## src/rtl/uart_device.sv

```systemverilog
// Full-duplex UART endpoint: a framed serializer on tx and an oversampling
// deserializer on rx. Each direction has its own three-process FSM.
module uart_device #(
  parameter int BAUD_DIV   = 16,
  parameter int DATA_BITS  = 8,
  parameter int PARITY_EN  = 0,
  parameter int PARITY_ODD = 0,
  parameter int STOP_BITS  = 1
) (
  input  logic                 pclk,
  input  logic                 areset,
  input  logic [DATA_BITS-1:0] tx_data,
  input  logic                 tx_valid,
  output logic                 tx_ready,
  output logic                 tx,
  input  logic                 rx,
  output logic [DATA_BITS-1:0] rx_data,
  output logic                 rx_valid,
  output logic                 rx_parity_err,
  output logic                 rx_frame_err,
  output logic                 tx_busy
);

  localparam int CW = (BAUD_DIV > 1) ? $clog2(BAUD_DIV) : 1;
  localparam logic [CW-1:0] CNT_ONE   = CW'(1);
  localparam logic [CW-1:0] BIT_LAST  = CW'(BAUD_DIV - 1);
  localparam logic [CW-1:0] HALF_LAST = CW'(BAUD_DIV / 2 - 1);
  localparam logic [2:0]    DATA_LAST = 3'(DATA_BITS - 1);
  localparam logic [2:0]    STOP_LAST = 3'(STOP_BITS - 1);

  typedef enum logic [2:0] {
    S_IDLE = 3'd0, S_START = 3'd1, S_DATA = 3'd2, S_PARITY = 3'd3, S_STOP = 3'd4
  } state_t;

  function automatic logic parity_f(input logic [DATA_BITS-1:0] d);
    return (^d) ^ (PARITY_ODD != 0);
  endfunction

  // ---------------- transmitter ----------------
  state_t                 tx_state_r, tx_next_s;
  logic [CW-1:0]          tx_cnt_r;
  logic [2:0]             tx_bit_r;
  logic [DATA_BITS-1:0]   tx_shift_r, tx_shift_next_s;
  logic                   tx_par_r, tx_r, tx_ready_r, tx_busy_r;
  logic                   tx_s, tx_ready_s, tx_busy_s;
  logic                   tx_bit_end_s, tx_load_s;

  assign tx_bit_end_s = (tx_cnt_r == BIT_LAST);
  assign tx_load_s    = (tx_state_r == S_IDLE) && tx_valid;

  // TX state, baud counter, bit index and registered line outputs
  always_ff @(posedge pclk) begin
    if (areset) begin
      tx_state_r <= S_IDLE;
      tx_cnt_r   <= '0;
      tx_bit_r   <= 3'd0;
      tx_shift_r <= '0;
      tx_par_r   <= 1'b0;
      tx_r       <= 1'b1;
      tx_ready_r <= 1'b1;
      tx_busy_r  <= 1'b0;
    end else begin
      tx_state_r <= tx_next_s;
      tx_shift_r <= tx_shift_next_s;
      tx_r       <= tx_s;
      tx_ready_r <= tx_ready_s;
      tx_busy_r  <= tx_busy_s;
      if (tx_load_s) tx_par_r <= parity_f(tx_data);
      if (tx_state_r == S_IDLE || tx_bit_end_s) tx_cnt_r <= '0;
      else tx_cnt_r <= tx_cnt_r + CNT_ONE;
      if (tx_next_s != tx_state_r) tx_bit_r <= 3'd0;
      else if (tx_bit_end_s) tx_bit_r <= tx_bit_r + 3'd1;
    end
  end

  // TX next-state
  always_comb begin
    tx_next_s = tx_state_r;
    case (tx_state_r)
      S_IDLE:   if (tx_valid) tx_next_s = S_START; else tx_next_s = S_IDLE;
      S_START:  if (tx_bit_end_s) tx_next_s = S_DATA; else tx_next_s = S_START;
      S_DATA:
        if (tx_bit_end_s && tx_bit_r == DATA_LAST) tx_next_s = (PARITY_EN != 0) ? S_PARITY : S_STOP;
        else tx_next_s = S_DATA;
      S_PARITY: if (tx_bit_end_s) tx_next_s = S_STOP; else tx_next_s = S_PARITY;
      S_STOP:
        if (tx_bit_end_s && tx_bit_r == STOP_LAST) tx_next_s = S_IDLE;
        else tx_next_s = S_STOP;
      default:  tx_next_s = S_IDLE;
    endcase
  end

  // TX outputs are decoded from the next state so the line flops change with the state
  always_comb begin
    tx_shift_next_s = tx_shift_r;
    if (tx_load_s) tx_shift_next_s = tx_data;
    else if (tx_state_r == S_DATA && tx_bit_end_s) tx_shift_next_s = {1'b0, tx_shift_r[DATA_BITS-1:1]};
    else tx_shift_next_s = tx_shift_r;
    tx_s       = 1'b1;
    tx_ready_s = 1'b0;
    tx_busy_s  = 1'b1;
    case (tx_next_s)
      S_IDLE:   begin tx_s = 1'b1; tx_ready_s = 1'b1; tx_busy_s = 1'b0; end
      S_START:  tx_s = 1'b0;
      S_DATA:   tx_s = tx_shift_next_s[0];
      S_PARITY: tx_s = tx_par_r;
      S_STOP:   tx_s = 1'b1;
      default:  tx_s = 1'b1;
    endcase
  end

  assign tx       = tx_r;
  assign tx_ready = tx_ready_r;
  assign tx_busy  = tx_busy_r;

  // ---------------- receiver ----------------
  state_t                 rx_state_r, rx_next_s;
  logic                   rx_meta_r, rx_sync_r, rx_prev_r;
  logic [CW-1:0]          rx_cnt_r;
  logic [2:0]             rx_bit_r;
  logic [DATA_BITS-1:0]   rx_shift_r, rx_data_r;
  logic                   rx_par_bit_r, rx_valid_r, rx_perr_r, rx_ferr_r;
  logic                   rx_sample_s, rx_valid_s, rx_perr_s, rx_ferr_s;

  // Mid-bit sample point: half a bit into the start bit, then one full bit apart
  always_comb begin
    case (rx_state_r)
      S_START:                  rx_sample_s = (rx_cnt_r == HALF_LAST);
      S_DATA, S_PARITY, S_STOP: rx_sample_s = (rx_cnt_r == BIT_LAST);
      default:                  rx_sample_s = 1'b0;
    endcase
  end

  // RX synchronizer, state, counters and shift register
  always_ff @(posedge pclk) begin
    if (areset) begin
      rx_meta_r    <= 1'b1;
      rx_sync_r    <= 1'b1;
      rx_prev_r    <= 1'b1;
      rx_state_r   <= S_IDLE;
      rx_cnt_r     <= '0;
      rx_bit_r     <= 3'd0;
      rx_shift_r   <= '0;
      rx_par_bit_r <= 1'b0;
    end else begin
      rx_meta_r  <= rx;
      rx_sync_r  <= rx_meta_r;
      rx_prev_r  <= rx_sync_r;
      rx_state_r <= rx_next_s;
      if (rx_state_r == S_IDLE || rx_sample_s) rx_cnt_r <= '0;
      else rx_cnt_r <= rx_cnt_r + CNT_ONE;
      if (rx_next_s != rx_state_r) rx_bit_r <= 3'd0;
      else if (rx_sample_s) rx_bit_r <= rx_bit_r + 3'd1;
      if (rx_state_r == S_DATA && rx_sample_s) rx_shift_r <= {rx_sync_r, rx_shift_r[DATA_BITS-1:1]};
      if (rx_state_r == S_PARITY && rx_sample_s) rx_par_bit_r <= rx_sync_r;
    end
  end

  // RX next-state; a start needs a falling edge, so a held-low line cannot re-arm
  always_comb begin
    rx_next_s = rx_state_r;
    case (rx_state_r)
      S_IDLE:   if (rx_prev_r && !rx_sync_r) rx_next_s = S_START; else rx_next_s = S_IDLE;
      S_START:
        if (rx_sample_s) rx_next_s = rx_sync_r ? S_IDLE : S_DATA;
        else rx_next_s = S_START;
      S_DATA:
        if (rx_sample_s && rx_bit_r == DATA_LAST) rx_next_s = (PARITY_EN != 0) ? S_PARITY : S_STOP;
        else rx_next_s = S_DATA;
      S_PARITY: if (rx_sample_s) rx_next_s = S_STOP; else rx_next_s = S_PARITY;
      S_STOP:   if (rx_sample_s) rx_next_s = S_IDLE; else rx_next_s = S_STOP;
      default:  rx_next_s = S_IDLE;
    endcase
  end

  // RX result flags, evaluated at the stop-bit sample
  always_comb begin
    rx_valid_s = (rx_state_r == S_STOP) && rx_sample_s;
    rx_ferr_s  = !rx_sync_r;
    if (PARITY_EN != 0) rx_perr_s = (rx_par_bit_r != parity_f(rx_shift_r));
    else rx_perr_s = 1'b0;
  end

  // RX registered outputs, held until the next frame completes
  always_ff @(posedge pclk) begin
    if (areset) begin
      rx_valid_r <= 1'b0;
      rx_data_r  <= '0;
      rx_perr_r  <= 1'b0;
      rx_ferr_r  <= 1'b0;
    end else begin
      rx_valid_r <= rx_valid_s;
      if (rx_valid_s) begin
        rx_data_r <= rx_shift_r;
        rx_perr_r <= rx_perr_s;
        rx_ferr_r <= rx_ferr_s;
      end
    end
  end

  assign rx_valid      = rx_valid_r;
  assign rx_data       = rx_data_r;
  assign rx_parity_err = rx_perr_r;
  assign rx_frame_err  = rx_ferr_r;

endmodule

```

## config.mk

```make
export PLATFORM = asap7
export DESIGN_NAME = uart_device
export DESIGN_NICKNAME = d
export VERILOG_FILES = /design/src/rtl/uart_device.sv
export SDC_FILE = /design/constraint.sdc
export NUM_CORES = 1
export LEC_CHECK = 0
export ABC_AREA = 1
export BUFFER_PORTS_ARGS = -buffer_cell BUFx2_ASAP7_75t_R
export CAP_MARGIN = 20
export CORE_MARGIN = 1
export CORE_UTILIZATION = 25
export CORNER = BC
export CTS_CLUSTER_DIAMETER = 10
export DETAILED_ROUTE_END_ITERATION = 10
export GPL_ROUTABILITY_DRIVEN = 0
export HOLD_SLACK_MARGIN = 5.0
export PLACE_DENSITY = 0.51
export SKIP_LAST_GASP = 1
export SLEW_MARGIN = 20
export SYNTH_ARGS = -nofsm -noshare
export SYNTH_HDL_FRONTEND = slang
export SYNTH_SLANG_ARGS = --single-unit
```

## constraint.sdc

```tcl
# times in ps, capacitances in fF
create_clock -name pclk -period 384 [get_ports pclk]
set_input_delay 0 -clock pclk [delete_from_list [all_inputs] [get_ports pclk]]
set_output_delay 0 -clock pclk [all_outputs]
set_load 2 [all_outputs]
```

== After elaboration in Yosys (flattened, before gate mapping) ==
Cells that the tools add are included.
Word-level totals
  register bits after elaboration: 53
  latch bits: 0
  bits in writable memories: 0
  ROM bits: 0
  input bits: 12
  output and inout bits: 14
  memories kept: 0
Cells by class
  $add $sub $neg: 4
  multiply operators: 0
  div/mod/pow operators: 0
  $lt $le $gt $ge: 0
  equality and inequality tests: 18
  shift-type cells: 0
  muxes and demuxes: 19
  bitwise operators: 0
  reductions and logical operators: 22
Operator list (count)
  $pmux W3 S5: 2
  $eq A3 B2 Y1 const B: 6
  $mux W3: 6
  $mux W8: 2
  $eq A3 B3 Y1 const B: 4
  $logic_not A3 Y1: 4
  $eq A3 B1 Y1 const B: 3
  $add A4 B1 Y4 const B: 2
  $eq A4 B4 Y1 const B: 2
  $logic_and A1 B1 Y1: 8
  $reduce_or A2 Y1: 4
  $reduce_xor A8 Y1: 1
  $add A3 B1 Y3 const B: 2
  $mux W2: 3
  $ne A3 B3 Y1: 2
  $eq A4 B3 Y1 const B: 1
  $mux W1: 4
  $pmux W1 S3: 1
  $reduce_or A3 Y1: 1
  $logic_or A1 B1 Y1: 2
  $pmux W1 S2: 1
  $reduce_bool A2 Y1: 1
  $logic_not A1 Y1: 1

== Longest topological paths before layout ==
Gate-level depths: netlist of the first run.
  word-level depth: 8
  depth in mapped cells: 10
  depth with buffers taken out: 9

== Worst setup path after synthesis of the first run ==
No wires, ideal clock.
  kind: flip-flop to flip-flop
  start point: register rx_state_r[1]
  end point: register rx_shift_r[6]
  setup time: 15.2 ps
  data arrival time: 194.0 ps
  slack: 174.8 ps
  cell stages (with the launch flop): 9
  path buffers: 1
  period minus slack after synthesis: 209.2 ps
  cell sequence: DFFHQNx1 > INVx2 > NAND2x2 > OAI21x1 > AOI21x1 > NAND3x2 > BUFx6f > NAND2x1 > OA211x2
On the way
  longest elaborated chain between the ends: 4
  elaborated cells between the ends (all ways): 7
  classes of those cells: eq/ne (4); mux (1); reduce/logical (2)
Ends and longest elaborated chain
  start, declared: line 117  | state_t rx_state_r, rx_next_s;
  start signal, assigned: line 149  | rx_state_r <= rx_next_s;
  $eq A3 B2 Y1 (tied with other cells): line 127, 154
  $reduce_or A3 Y1: line 127  | case (rx_state_r)
  $pmux W1 S2: line 127
  $logic_and A1 B1 Y1 *: line 154  | if (rx_state_r == S_DATA && rx_sample_s) rx_shift_r <= {rx_sync_r, rx_shift_r[DATA_BITS-1:1]};
  end signal, assigned: line 154
  end, declared: line 121  | logic [DATA_BITS-1:0] rx_shift_r, rx_data_r;
Mark *: on every way between the ends. The rest lies on a longest branch, timed or not.
A chain may end at the register's enable or synchronous reset.

== Worst setup path in the final report of the first run ==
  start point: register tx_state_r[0]
  end point: register tx_shift_r[0]
On the way
  longest elaborated chain between the ends: 4
  elaborated cells between the ends (all ways): 6
  classes of those cells: eq/ne (1); mux (2); reduce/logical (3)
Ends and longest elaborated chain
  start, declared: line 40  | state_t tx_state_r, tx_next_s;
  start signal, assigned: line 63  | tx_state_r <= tx_next_s;
  $eq A3 B2 Y1: line 97  | else if (tx_state_r == S_DATA && tx_bit_end_s) tx_shift_next_s = {1'b0, tx_shift_r[DATA_BITS-1:1]};
  $logic_and A1 B1 Y1: line 97
  $mux W8: line 97
  $mux W8 *: line 96  | if (tx_load_s) tx_shift_next_s = tx_data;
  end signal, assigned: line 64  | tx_shift_r <= tx_shift_next_s;
  end, declared: line 43  | logic [DATA_BITS-1:0] tx_shift_r, tx_shift_next_s;
Mark *: on every way between the ends. The rest lies on a longest branch, timed or not. The select of a mux whose other input is x is not followed.

==> results of run 1 <==
power by group through the flow:
| stage | Combinational [mW] | Clock [mW] | Sequential [mW] |
|---|---|---|---|
| after detailed placement | 0.0437 | 0 | 0.224 |
| final | 0.0496 | 0.122 | 0.216 |
| after global placement | 0.0436 | 0 | 0.224 |
| after floorplan | 0.0389 | 0 | 0.223 |
| after CTS | 0.0499 | 0.125 | 0.216 |
| after global routing | 0.0521 | 0.131 | 0.216 |
worst max-delay path, stage by stage (launching register included):
cell and delay (ps):
DFFHQNx1_ASAP7_75t_R 57, INVx1_ASAP7_75t_R 19, OR4x1_ASAP7_75t_R 53, INVx1_ASAP7_75t_R 38
AO21x1_ASAP7_75t_R 19, OAI22x1_ASAP7_75t_R 9, BUFx2_ASAP7_75t_R 18, NOR2x1_ASAP7_75t_R 7
BUFx2_ASAP7_75t_R 13
registers in the layout (all words and copies together) (netlist names), 3 cells and up:
| register | count |
|---|---|
| rx_bit_r | 3 |
| rx_cnt_r | 4 |
| tx_state_r | 3 |
| rx_shift_r | 8 |
| rx_state_r | 3 |
| tx_shift_r | 8 |
| tx_bit_r | 3 |
| rx_data | 8 |
| tx_cnt_r | 4 |
metal layers:
metal / wire [µm] / vias up / track usage [%]
M5: 18 / 0 / 1.331
M4: 37 / 16 / 1.221
M6: 0 / 0 / 0
M3: 310 / 82 / 7.950
M1: - / 1080 / -
M7: 0 / - / 0
M2: 278 / 1331 / 8.767
Yosys cell counts:
library cell	count
NAND2x1_ASAP7_75t_R	29
INVx4_ASAP7_75t_R	1
NOR2x2_ASAP7_75t_R	2
AND2x2_ASAP7_75t_R	9
NAND3x2_ASAP7_75t_R	1
XOR2x2_ASAP7_75t_R	8
OAI21x1_ASAP7_75t_R	13
BUFx12f_ASAP7_75t_R	1
OA21x2_ASAP7_75t_R	27
NAND3x1_ASAP7_75t_R	5
AO32x1_ASAP7_75t_R	6
INVx2_ASAP7_75t_R	4
DFFHQNx1_ASAP7_75t_R	53
AOI21x1_ASAP7_75t_R	9
OAI22x1_ASAP7_75t_R	1
OA211x2_ASAP7_75t_R	8
INVx1_ASAP7_75t_R	53
BUFx2_ASAP7_75t_R	10
TIELOx1_ASAP7_75t_R	1
OR3x1_ASAP7_75t_R	1
BUFx4f_ASAP7_75t_R	1
OR2x2_ASAP7_75t_R	2
NOR2x1_ASAP7_75t_R	25
AO21x1_ASAP7_75t_R	8
NOR3x1_ASAP7_75t_R	3
AND3x1_ASAP7_75t_R	20
NAND2x2_ASAP7_75t_R	4
AO22x1_ASAP7_75t_R	1
BUFx6f_ASAP7_75t_R	2
OR4x1_ASAP7_75t_R	2
OA31x2_ASAP7_75t_R	1
XNOR2x2_ASAP7_75t_R	2
area by class of cell:
class                           instances  area [µm²]
Fill cell                             727       110.3
Multi-Input combinational cell        187       19.93
Sequential cell                        53       15.45
Timing Repair Buffer                   50       3.645
Tap cell                               92       2.683
Inverter                               58       2.639
Clock buffer                            6      0.7436
Clock inverter                          2      0.1458
Tie cell                                1     0.04374
how the worst max path moves through the flow:
stage,end,slack [ps],depth (start not counted)
2_1_floorplan,rx_shift_r[6],175,8
3_3_place_gp,rx_data[6],146,7
3_5_place_dp,rx_data[1],144,7
4_1_cts,tx_shift_r[0],141,8
5_1_grt,tx_shift_r[0],129,9
6_report,tx_shift_r[0],140,8
layout by cell type, fill, tap and decap left out, drive strengths merged, types with 8 or more instances in the layout:
| cell type | instances |
|---|---|
| INV | 60 |
| DFFHQN | 53 |
| AOI21 | 9 |
| XOR2 | 8 |
| AO21 | 8 |
| NOR2 | 27 |
| BUF | 56 |
| OA21 | 27 |
| AND2 | 9 |
| NAND2 | 33 |
| OA211 | 8 |
| AND3 | 20 |
| OAI21 | 13 |
cell families after synthesis:
family                    synth area share [%]
DFF                                      39.16
and+or+nand+nor                          25.79
AOI/OAI and AO/OA                        20.65
other                                   0.1108
xor gates and xnor gates                 4.064
buffers and inverters                    10.23
==> run summary, run 1 <==
The average wire per standard cell is 1.437 µm. Dividing the detail-routed via count by the number of cells gives 5.588. The detailed router placed 2509 vias in this run.

The first routing iteration left 28 violations. Entering global routing, the biggest net connects 35 pins. The worst setup path is captured at a flop.

After clock tree synthesis, the flow added hold-fix buffers numbering 26. The run gives 25.37% as the initial core utilization. The cell depth of the worst flop-to-flop path is 8. The top cell type by area accounts for 39.16% of the synthesized area. Summing internal, switching and leakage power gives 387.4 µW.

OpenSTA, run right after detailed placement, puts the worst setup slack at 143.5 ps. Once placement finished, the instance area stood at 42.50 µm². The number of placed instances, taps included, is 415. In this run the tool buffered the top-level ports with 24 buffer cells. In the global route stage, overall resource usage came out at 3.967%. The largest fanout on the critical path is 12.

The required time of the critical path came out at 424 ps. Shortest period the worst path allows: 243.6 ps. In this run the remaining antenna-violating nets after routing total 0. The worst hold path passes through 5 cells. The worst register-to-register path ends at tx_shift_r[0]. The internal power of the cells totals 291.2 µW. In the routed design, unresolved DRC markers number 0. The finished layout holds 449 standard cells, fillers aside. The number of failing hold endpoints at the final stage is 0, and the final period utilization is 63.44%. The run finished with clean final reports. The number of clock sinks seen by CTS came out at 53. The floorplan step set the die height to 14.56 µm. The total number of H-tree levels was 2; the count of cell types in the netlist was 32. The slack of the worst reg-to-reg path was 140 ps. The logs give 2459 for the number of global-route vias before repair and 0 ps for the final total negative setup slack. For this run, the register share of the synthesized area comes to 39.16%. The source-to-sink clock delay at the later pin of the worst-skew pair is 45 ps, and the cell area after synthesis is 39.47 µm².

TritonCTS built the clock tree. The die outline width is 14.56 µm. The final cell area excluding filler cells is 45.29 µm². The worst slew slack as a fraction of its limit was 44.38%. Static timing analysis puts the maximum clock frequency at 4105 MHz. The logs give 155.6 µm² for the core area and 96.11 µW for the switching power total.

The register clock-pin slew on the reported worst setup and hold paths works out to 23 ps. The HPWL after detailed placement was 466.5 µm; the power density relative to cell area was 8554 mW/mm². The critical path in this run is classified as reg2reg. Setup skew after layout: 3.257 ps. Worst min-delay path class: in2reg. The average cell area after synthesis came out at 0.1261 µm². The most critical setup path has its startpoint at tx_state_r[0]. The area growth from synthesis to layout is 14.74%. The post-CTS resize count is 0. The number of antenna diodes in the final layout is 0.

The kind of start point of the critical path is a flop. The floorplan step defined a die boundary enclosing 212.1 µm². Max-cap violations in this run came to 0. The total of endpoints with negative setup slack in the final report is 0. After synthesis, the cell types taking the most area are DFFHQNx1_ASAP7_75t_R, OA21x2_ASAP7_75t_R, NAND2x1_ASAP7_75t_R, INVx1_ASAP7_75t_R, NOR2x1_ASAP7_75t_R.

The worst path arrival time is 284 ps. The tools report the hold path endpoint as tx_shift_r[7]. The first-pass GRT wire length is 1101 µm. The post-synthesis net count is 325. The fraction of final layout cells sized beyond drive strength 1 is 35.57%. The part of the power in registers was 55.7%; the fraction of power spent switching nets was 24.81%.

Counting flops and latches in the post-synthesis netlist gives 53. For this design the top-level I/O count stands at 26. The combinational fraction of design power was 12.8%. Count of final max-slew check failures: 0. VDD sags by at most 2.086 mV. The tools report the startpoint of the most critical register-to-register path as tx_state_r[0].

At the pin with the least slew margin, the transition time is 178.0 ps. The cell sitting at the root of the clock tree is a BUFx4_ASAP7_75t_R. After technology mapping, the gate count stands at 313.

After detailed routing, the total wire length is 645 µm. The number of nets in the final layout is 368. The worst hold path begins at tx_data[7].

Setup repair after global routing left no endpoint under its margin. Summed over all instances, the cell type with the most area after synthesis is DFFHQNx1_ASAP7_75t_R. The share of total power dissipated in the clock network is 31.5%. The worst path meets setup with 140.4 ps of slack. Hold timing on the final database bottoms out at a slack of 6.685 ps. The analysis attributes to cell leakage a power of 27.24 nW. The share of the core filled with cells in the final layout is 29.10%, and the count of standard-cell rows is 46. The total clock buffers created by CTS is 5.

The first TritonRoute pass finished after 2 iterations. After global routing the overflow that remains totals 0. The maximum buffer depth of the clock tree was 2. Once the clock tree was built, the setup fixing pass inserted 0 buffers. Number of synthesis warnings: 1.
(Power assumes the default switching activity.)
==> run 2, diff against run 1 <==
--- a/config.mk
+++ b/config.mk
@@ -5,7 +5,7 @@
 export SDC_FILE = /design/constraint.sdc
 export NUM_CORES = 1
 export LEC_CHECK = 0
-export ABC_AREA = 1
+export ABC_AREA = 0
 export BUFFER_PORTS_ARGS = -buffer_cell BUFx2_ASAP7_75t_R
 export CAP_MARGIN = 20
 export CORE_MARGIN = 1
==> constraint.sdc (replaced) <==
# times in ps, capacitances in fF
create_clock -name pclk -period 249 [get_ports pclk]
set_input_delay 0 -clock pclk [delete_from_list [all_inputs] [get_ports pclk]]
set_output_delay 0 -clock pclk [all_outputs]
set_load 2 [all_outputs]
==> run summary, run 2 <==
The floorplan step set the die width to 14.22 µm. The overall overflow remaining after global route is 0. The average cell area after synthesis is 0.1337 µm², and the number of synthesis warnings is 1.

The internal portion of the total power is 436.3 µW. The tools report the total of endpoints with negative setup slack in the final report as 0. The tools report the startpoint of the tightest hold check path as tx_data[4]. The run finished with clean final reports. Summed over all instances, the cell type with the most area after synthesis is DFFHQNx1_ASAP7_75t_R. The run gives 0 as the count of final max-slew check failures. The worst stage delay on the critical path was 57 ps. For the required time of the critical path, the log shows 293 ps. Based on the critical path, the design can be clocked at up to 4977 MHz. The commonest cells after synthesis are DFFHQNx1_ASAP7_75t_R, INVx1_ASAP7_75t_R, NAND2x1_ASAP7_75t_R. The total clock buffers created by CTS came out at 5. In this run the deepest clock path goes through 2 buffers. The first detailed-routing pass ran for 3 iterations. Area of the die: 202.1 µm². The count of cell types in the netlist is 34, and the number of diodes added for antenna fixing is 0. Ranked by total cell area, the synthesized netlist is headed by DFFHQNx1_ASAP7_75t_R, OA211x2_ASAP7_75t_R, NAND2x1_ASAP7_75t_R, XNOR2x2_ASAP7_75t_R, OA21x2_ASAP7_75t_R. The path with the worst hold slack has its endpoint at tx_shift_r[4]. The logs give 37.31 µm² for the cell area after synthesis and 2.676 mV for the worst-case vdd ir drop. The clock network fraction of design power is 29.3%.

The tree is rooted in a BUFx4_ASAP7_75t_R. Buffers inserted to repair hold after CTS numbered 25. For the pin with the worst max-slew slack, the measured transition is 83.63 ps. The post-synthesis register bit count is 53, and the slack of the worst reg-to-reg path is 48 ps. The critical path is of the reg2reg type. The number of setup buffers added after CTS is 0. Net switching is 24.94% of the power.

Number of primary I/O pins: 26. Endpoint of the lowest-slack register-to-register path: rx_data[7]. Combinational fraction of design power: 13.2%. In this run the number of H-tree levels came out at 2.

The post-route netlist has 38.77% of its cells at a drive strength greater than 1. Count of antenna-violating nets left after detailed routing: 0. The worst setup path is launched from a flop. Worst slew slack as a fraction of its limit: 73.87%.

Cell at the slowest stage of the critical path: DFFHQNx1_ASAP7_75t_R. The logs give 2407 for the number of global-route vias before repair and 4.155% for the total routing usage reported by global routing. In this run the static leakage power is 26.68 nW. The number of clock sinks seen by CTS is 53. The largest fanout on the critical path works out to 13. For this block, the initial DRC count from the detailed router was 59.

The initialized floorplan defines 44 standard-cell rows. Of the total power, registers draw 57.5%. Average wire per standard cell: 1.523 µm. For the worst setup path, the data arrival time is 245 ps.

The shortest period the worst path allows was 200.9 ps; the post-synthesis net count was 291. The power density relative to cell area was 13490 mW/mm². The run gives 0 as the number of failing hold endpoints at the final stage.

The number of violations of the max-capacitance limit came out at 0. Of all flip-flops after synthesis, the portion carrying an async set or reset was 0%. The logs give 629 µm for the aggregate routed wire length and 684 for the count of fill cells added during filler insertion. Setup slack at placement: 44.83 ps. The worst setup path is captured at a flop.

The logs give 3.161 ps for the setup skew after layout and 48.09 ps for the final worst-path setup slack. In this run the worst hold path is classified as in2reg. The later pin in the worst-skew pair is clocked with a latency of 45 ps.

In the post-synthesis netlist, the cell with the most instances is DFFHQNx1_ASAP7_75t_R. The HPWL after detailed placement was 446 µm; the final total negative setup slack was 0 ps. The worst hold path passes through 6 cells. The cell count after synthesis came out at 279. TritonCTS built the clock tree.

The critical path goes through INVx1, AND3x1, OA31x2, NAND2x1, OA211x2. Entering global routing, the biggest net connects 26 pins. The core area is 144.3 µm², and the floorplan die height is 14.22 µm. The tools report the sequential cell area fraction in the yosys report as 41.42%.

In this run the critical register-to-register path is launched from rx_state_r[1]. The initial core utilization is 25.85%. After detailed routing, the number of vias per cell comes to 5.978. Relative to the synthesized area, the layout overhead comes to 15.51%. For the total number of vias, the log shows 2469. Setup repair after global routing left no endpoint under its margin.

The total power is 581.2 µW, and the first-pass GRT wire length is 1071 µm. The final critical path takes up 80.69% of the cycle. The run gives 336 as the number of nets in the final layout. Of the post-synthesis cell area, the dominant cell type holds 41.42%.

The register clock-pin slew on the reported worst setup and hold paths is 23 ps. Gates resized during post-CTS repair numbered 0. Leading register cell type out of synthesis: DFFHQNx1_ASAP7_75t_R. In the routed design, unresolved DRC markers number 0. The cell depth of the worst flop-to-flop path came out at 5. The top cell types in the final layout, fill and taps aside, are DFFHQNx1_ASAP7_75t_R, BUFx2_ASAP7_75t_R, INVx1_ASAP7_75t_R. Leaving out fill and tap cells, the most frequent cell in the layout is DFFHQNx1_ASAP7_75t_R. The count of input and output buffers is 24, and the switching power total is 144.9 µW.
[run 2: kinds of logic (layout without fill, tap and decap cells)]
kind of cell	after synthesis	count (layout)	share of synthesized area [%]
other cells	1	1	0.1172
compound gates	75	75	22.86
buf+inv	47	93	7.816
flops	53	53	41.42
xor+xnor	13	13	5.588
simple gates	90	90	22.20
[run 2: power groups by stage]
| stage | logic [mW] | registers [mW] | clock network, mW |
|---|---|---|---|
| 4_1_cts | 0.0778 | 0.334 | 0.175 |
| 5_1_grt | 0.0808 | 0.335 | 0.185 |
| 3_5_place_dp | 0.0686 | 0.347 | 0 |
| 2_1_floorplan | 0.0572 | 0.346 | 0 |
| 6_report | 0.0770 | 0.334 | 0.170 |
| 3_3_place_gp | 0.0686 | 0.347 | 0 |
[run 2: worst max-delay path by stage]
stage | startpoint | to | cells past startpoint
5_1_grt | rx_state_r[1] | rx_data[1] | 5
3_3_place_gp | tx_cnt_r[0] | tx_ready | 5
2_1_floorplan | rx_cnt_r[0] | rx_shift_r[6] | 7
6_report | rx_state_r[1] | rx_data[7] | 5
3_5_place_dp | tx_cnt_r[0] | tx_ready | 5
4_1_cts | tx_cnt_r[0] | tx | 5
[run 2: final cells by class]
cell class	instances	area [µm²]	share of cell area (%)
inverters	31	1.356	3.146
repair buffers	54	4.010	9.303
clock buffers	7	0.6998	1.624
tie cells	1	0.04374	0.1015
flip-flops and latches	53	15.45	35.86
multi-input cells	178	18.90	43.84
well taps	88	2.566	5.954
clock inverters	1	0.07290	0.1691
[run 2: critical path: cells and delay by family (launching register included)]
family,cells,cell delay (ps)
compound gates,2,64
buf+inv,1,25
flops,1,57
simple gates,2,51
[run 2: stage by stage]
step / instances / hold slack, ps / util, % / cell area, µm²
2_1_floorplan: 279 / 4.551 / - / 37.31
3_3_place_gp: 380 / 16.47 / 28.06 / 40.50
3_5_place_dp: 380 / 16.42 / 28.06 / 40.50
4_1_cts: 413 / 5.008 / 29.86 / 43.10
5_1_grt: 413 / 5.626 / 29.86 / 43.10
6_report: 413 / 5.554 / 29.86 / 43.10
[run 2: metal layers]
layer	part of all wire (%)	wire length (µm)	up-vias	GRT usage [%]
M1	-	-	1036	-
M2	43	268	1324	9.335
M7	0	0	-	0
M6	0	0	0	0
M3	47	295	93	8.053
M4	7.3	46	16	1.464
M5	2.9	18	0	1.401
==> run 3, diff against run 2 <==
--- a/config.mk
+++ b/config.mk
@@ -5,7 +5,7 @@
 export SDC_FILE = /design/constraint.sdc
 export NUM_CORES = 1
 export LEC_CHECK = 0
-export ABC_AREA = 0
+export ABC_AREA = 1
 export BUFFER_PORTS_ARGS = -buffer_cell BUFx2_ASAP7_75t_R
 export CAP_MARGIN = 20
 export CORE_MARGIN = 1
@@ -15,7 +15,7 @@
 export DETAILED_ROUTE_END_ITERATION = 10
 export GPL_ROUTABILITY_DRIVEN = 0
 export HOLD_SLACK_MARGIN = 5.0
-export PLACE_DENSITY = 0.51
+export PLACE_DENSITY = 0.53
 export SKIP_LAST_GASP = 1
 export SLEW_MARGIN = 20
 export SYNTH_ARGS = -nofsm -noshare
==> constraint.sdc (replaced) <==
# times in ps, capacitances in fF
create_clock -name pclk -period 180 [get_ports pclk]
set_input_delay 0 -clock pclk [delete_from_list [all_inputs] [get_ports pclk]]
set_output_delay 0 -clock pclk [all_outputs]
set_load 2 [all_outputs]
==> run summary, run 3 (synthesized netlist as in run 1, its figures left out) <==
The number of cells on the worst reg-to-reg path is 10. The worst pin sits at a relative slew slack of 79.32%. The shortest period the worst path allows works out to 192.8 ps. The clock reaches the later pin of the worst-skew pair after 45 ps.

The critical path is of the reg2reg type. For the overall overflow remaining after global route, the log shows 0. Summed over all nets, the half-perimeter wirelength after detailed placement is 510.6 µm. The floorplan step defined a die boundary enclosing 212.1 µm².

The number of nets in the final layout is 433, and the number of global-route vias before repair is 2773. The flow ran to the end, but the final reports show violations. The count of final max-slew check failures was 0; the via density per instance was 5.370.

Required time of the critical path: 217 ps. TritonCTS built the clock tree. For hold timing, the worst endpoint is tx_shift_r[6]. The die outline width works out to 14.56 µm.

For the final total negative setup slack, the log shows -243.8 ps. The run gives 2 as the maximum buffer depth of the clock tree. STA classifies the critical path startpoint as a flop. The final cell area excluding filler cells is 52.42 µm², and the average wire per standard cell is 1.364 µm. The count of antenna-violating nets left after detailed routing came out at 0. The floorplan step defined a core boundary enclosing 155.6 µm². The fraction of final layout cells sized beyond drive strength 1 works out to 47.87%.

Summed over all nets, wire length on M4 after detailed routing comes to 52 µm. Hold timing on the final database bottoms out at a slack of 7.394 ps. Number of failing hold endpoints at the final stage: 0. Based on the critical path, the design can be clocked at up to 5188 MHz. The tools report the critical path capture point type as a flop. The setup skew after layout is 2.939 ps, and the final instance count without filler cells is 514. The count of input and output buffers was 24; the final worst-path setup slack was -12.76 ps. The routed design uses 346 µm of M3 wire. The largest fanout on the critical path is 3, and the slack of the worst reg-to-reg path is -13 ps. Pin placement for this block handled 26 I/O pins. For the pin with the worst max-slew slack, the measured transition is 66.18 ps.

Counting every sink on the clock net gives 53. The total clock buffers created by CTS is 5. Setup violations remaining at the end of the flow were counted as 25. The run gives 17 as the maximum number of pins on one net before global-route repair. The first-pass GRT wire length was 1206 µm.

In the global route stage, M4 resource usage came out at 1.803%. The power density relative to cell area is 16860 mW/mm², and the count of standard-cell rows is 46. The final reports fail on setup timing.

The worst-case vdd ir drop is 4.051 mV, and the violation count after the first detailed-routing iteration is 58. After detailed placement, the total cell area comes to 47.60 µm². The run gives 9.321% as the M2 global-route usage.

Post-placement cell count: 468. The worst hold path belongs to the class in2reg. In the layout the commonest cells are BUFx2_ASAP7_75t_R, BUFx3_ASAP7_75t_R, DFFHQNx1_ASAP7_75t_R. The tools report the startpoint of the tightest hold check path as tx_data[6].

After layout, the worst path uses 107.1% of the clock period. The H-tree was split into 2 levels. The analysis attributes to cell leakage a power of 37.32 nW.

0 antenna diodes ended up in the layout. The tools report the root buffer cell as BUFx4_ASAP7_75t_R. The register clock-pin slew on the reported worst setup and hold paths came out at 23 ps.

After detailed routing, the number of remaining DRC violations is 0. The design draws 883.5 µW. Across the run, the number of max-cap violations was 0.

The first detailed-routing pass took 2 iterations. Setup repair after global routing could not meet its margin everywhere. The worst register-to-register path ends at rx_bit_r[0].

In the global route stage, overall resource usage came out at 4.316%. Measured on the finished design, the core utilization comes to 33.69%. The startpoint identified for the worst register-to-register timing path is rx_state_r[0]. The cell count of the worst hold path was 5.

The layer flagged by global routing as most heavily used is M2. From bottom edge to top edge, the die measures 14.56 µm. The global-route track usage on M3 came out at 8.801%. For this block, wires on M2 add up to 290 µm.

The worst path arrival time came out at 229 ps. Relative to the synthesized area, the layout overhead comes to 32.80%. For this block, the via count after detailed routing is 2760.

The initial core utilization is 25.37%, and the setup slack at placement is -17.03 ps. For the aggregate routed wire length, the log shows 701 µm.
[run 3: cell count changes in the layout (fill, tap and decap cells not counted), sizes merged, moves of 6 or more]
cell   before  now
NOR2       16   27
AO21       15    8
OR3        11    1
AND3       13   20
OA211      21    8
NAND2      25   34
INV        32   58
BUF        61  122
OA21       14   27
XNOR2      11    2
XOR2        2    8
[run 3: power breakdown]
part | internal, mW | total [mW] | switching, mW
Clock | 0.155 | 0.298 | 0.143
Sequential | 0.453 | 0.459 | 0.00542
Combinational | 0.0707 | 0.127 | 0.0558
Total | 0.679 | 0.884 | 0.205
[run 3: timing repair]
item | in CTS | in global routing
endpoints found under the setup margin | 32 | 42
hold endpoints to repair | 18 | 1
setup buffers | 7 | 1
hold buffers | 28 | 1
resized for setup | 9 | 7
pin swaps | 15 | 17
cloned | 2 | 0
[run 3: routing by layer]
layer  part of all wire, %  vias to the layer above
M3                      49                       83
M7                       0                        -
M5                     1.6                        0
M6                       0                        0
M1                       -                     1210
M4                     7.4                       15
M2                      41                     1452
[run 3: critical path: stages, from the launching register on]
cell and delay, ps:
DFFHQNx1_ASAP7_75t_R 47, BUFx3_ASAP7_75t_R 22, INVx2_ASAP7_75t_R 7, AND3x1_ASAP7_75t_R 22, AOI21x1_ASAP7_75t_R 15, BUFx6f_ASAP7_75t_R 18
OAI21x1_ASAP7_75t_R 9, NAND2x1_ASAP7_75t_R 11, OAI21x1_ASAP7_75t_R 15, NAND2x2_ASAP7_75t_R 10, NOR2x1_ASAP7_75t_R 8
[run 3: final cells by class]
type / count / area (µm²)
Clock buffer: 8 / 1.094
Fill cell: 709 / 103.2
Inverter: 58 / 2.712
Multi-Input combinational cell: 188 / 20.73
Sequential cell: 53 / 15.47
Tap cell: 92 / 2.683
Tie cell: 1 / 0.04374
Timing Repair Buffer: 114 / 9.681
[run 3: worst max-delay path by stage]
stage                   from  slack, ps       endpoint  cells after the start
2_1_floorplan  rx_state_r[1]        -22  rx_shift_r[6]                      8
3_3_place_gp   rx_state_r[0]        -16    rx_bit_r[1]                     10
3_5_place_dp   rx_state_r[1]        -17    rx_bit_r[1]                     10
4_1_cts        rx_state_r[1]        -12   rx_frame_err                      9
5_1_grt        rx_state_r[1]        -20    rx_bit_r[0]                     10
6_report       rx_state_r[0]        -13    rx_bit_r[0]                     10
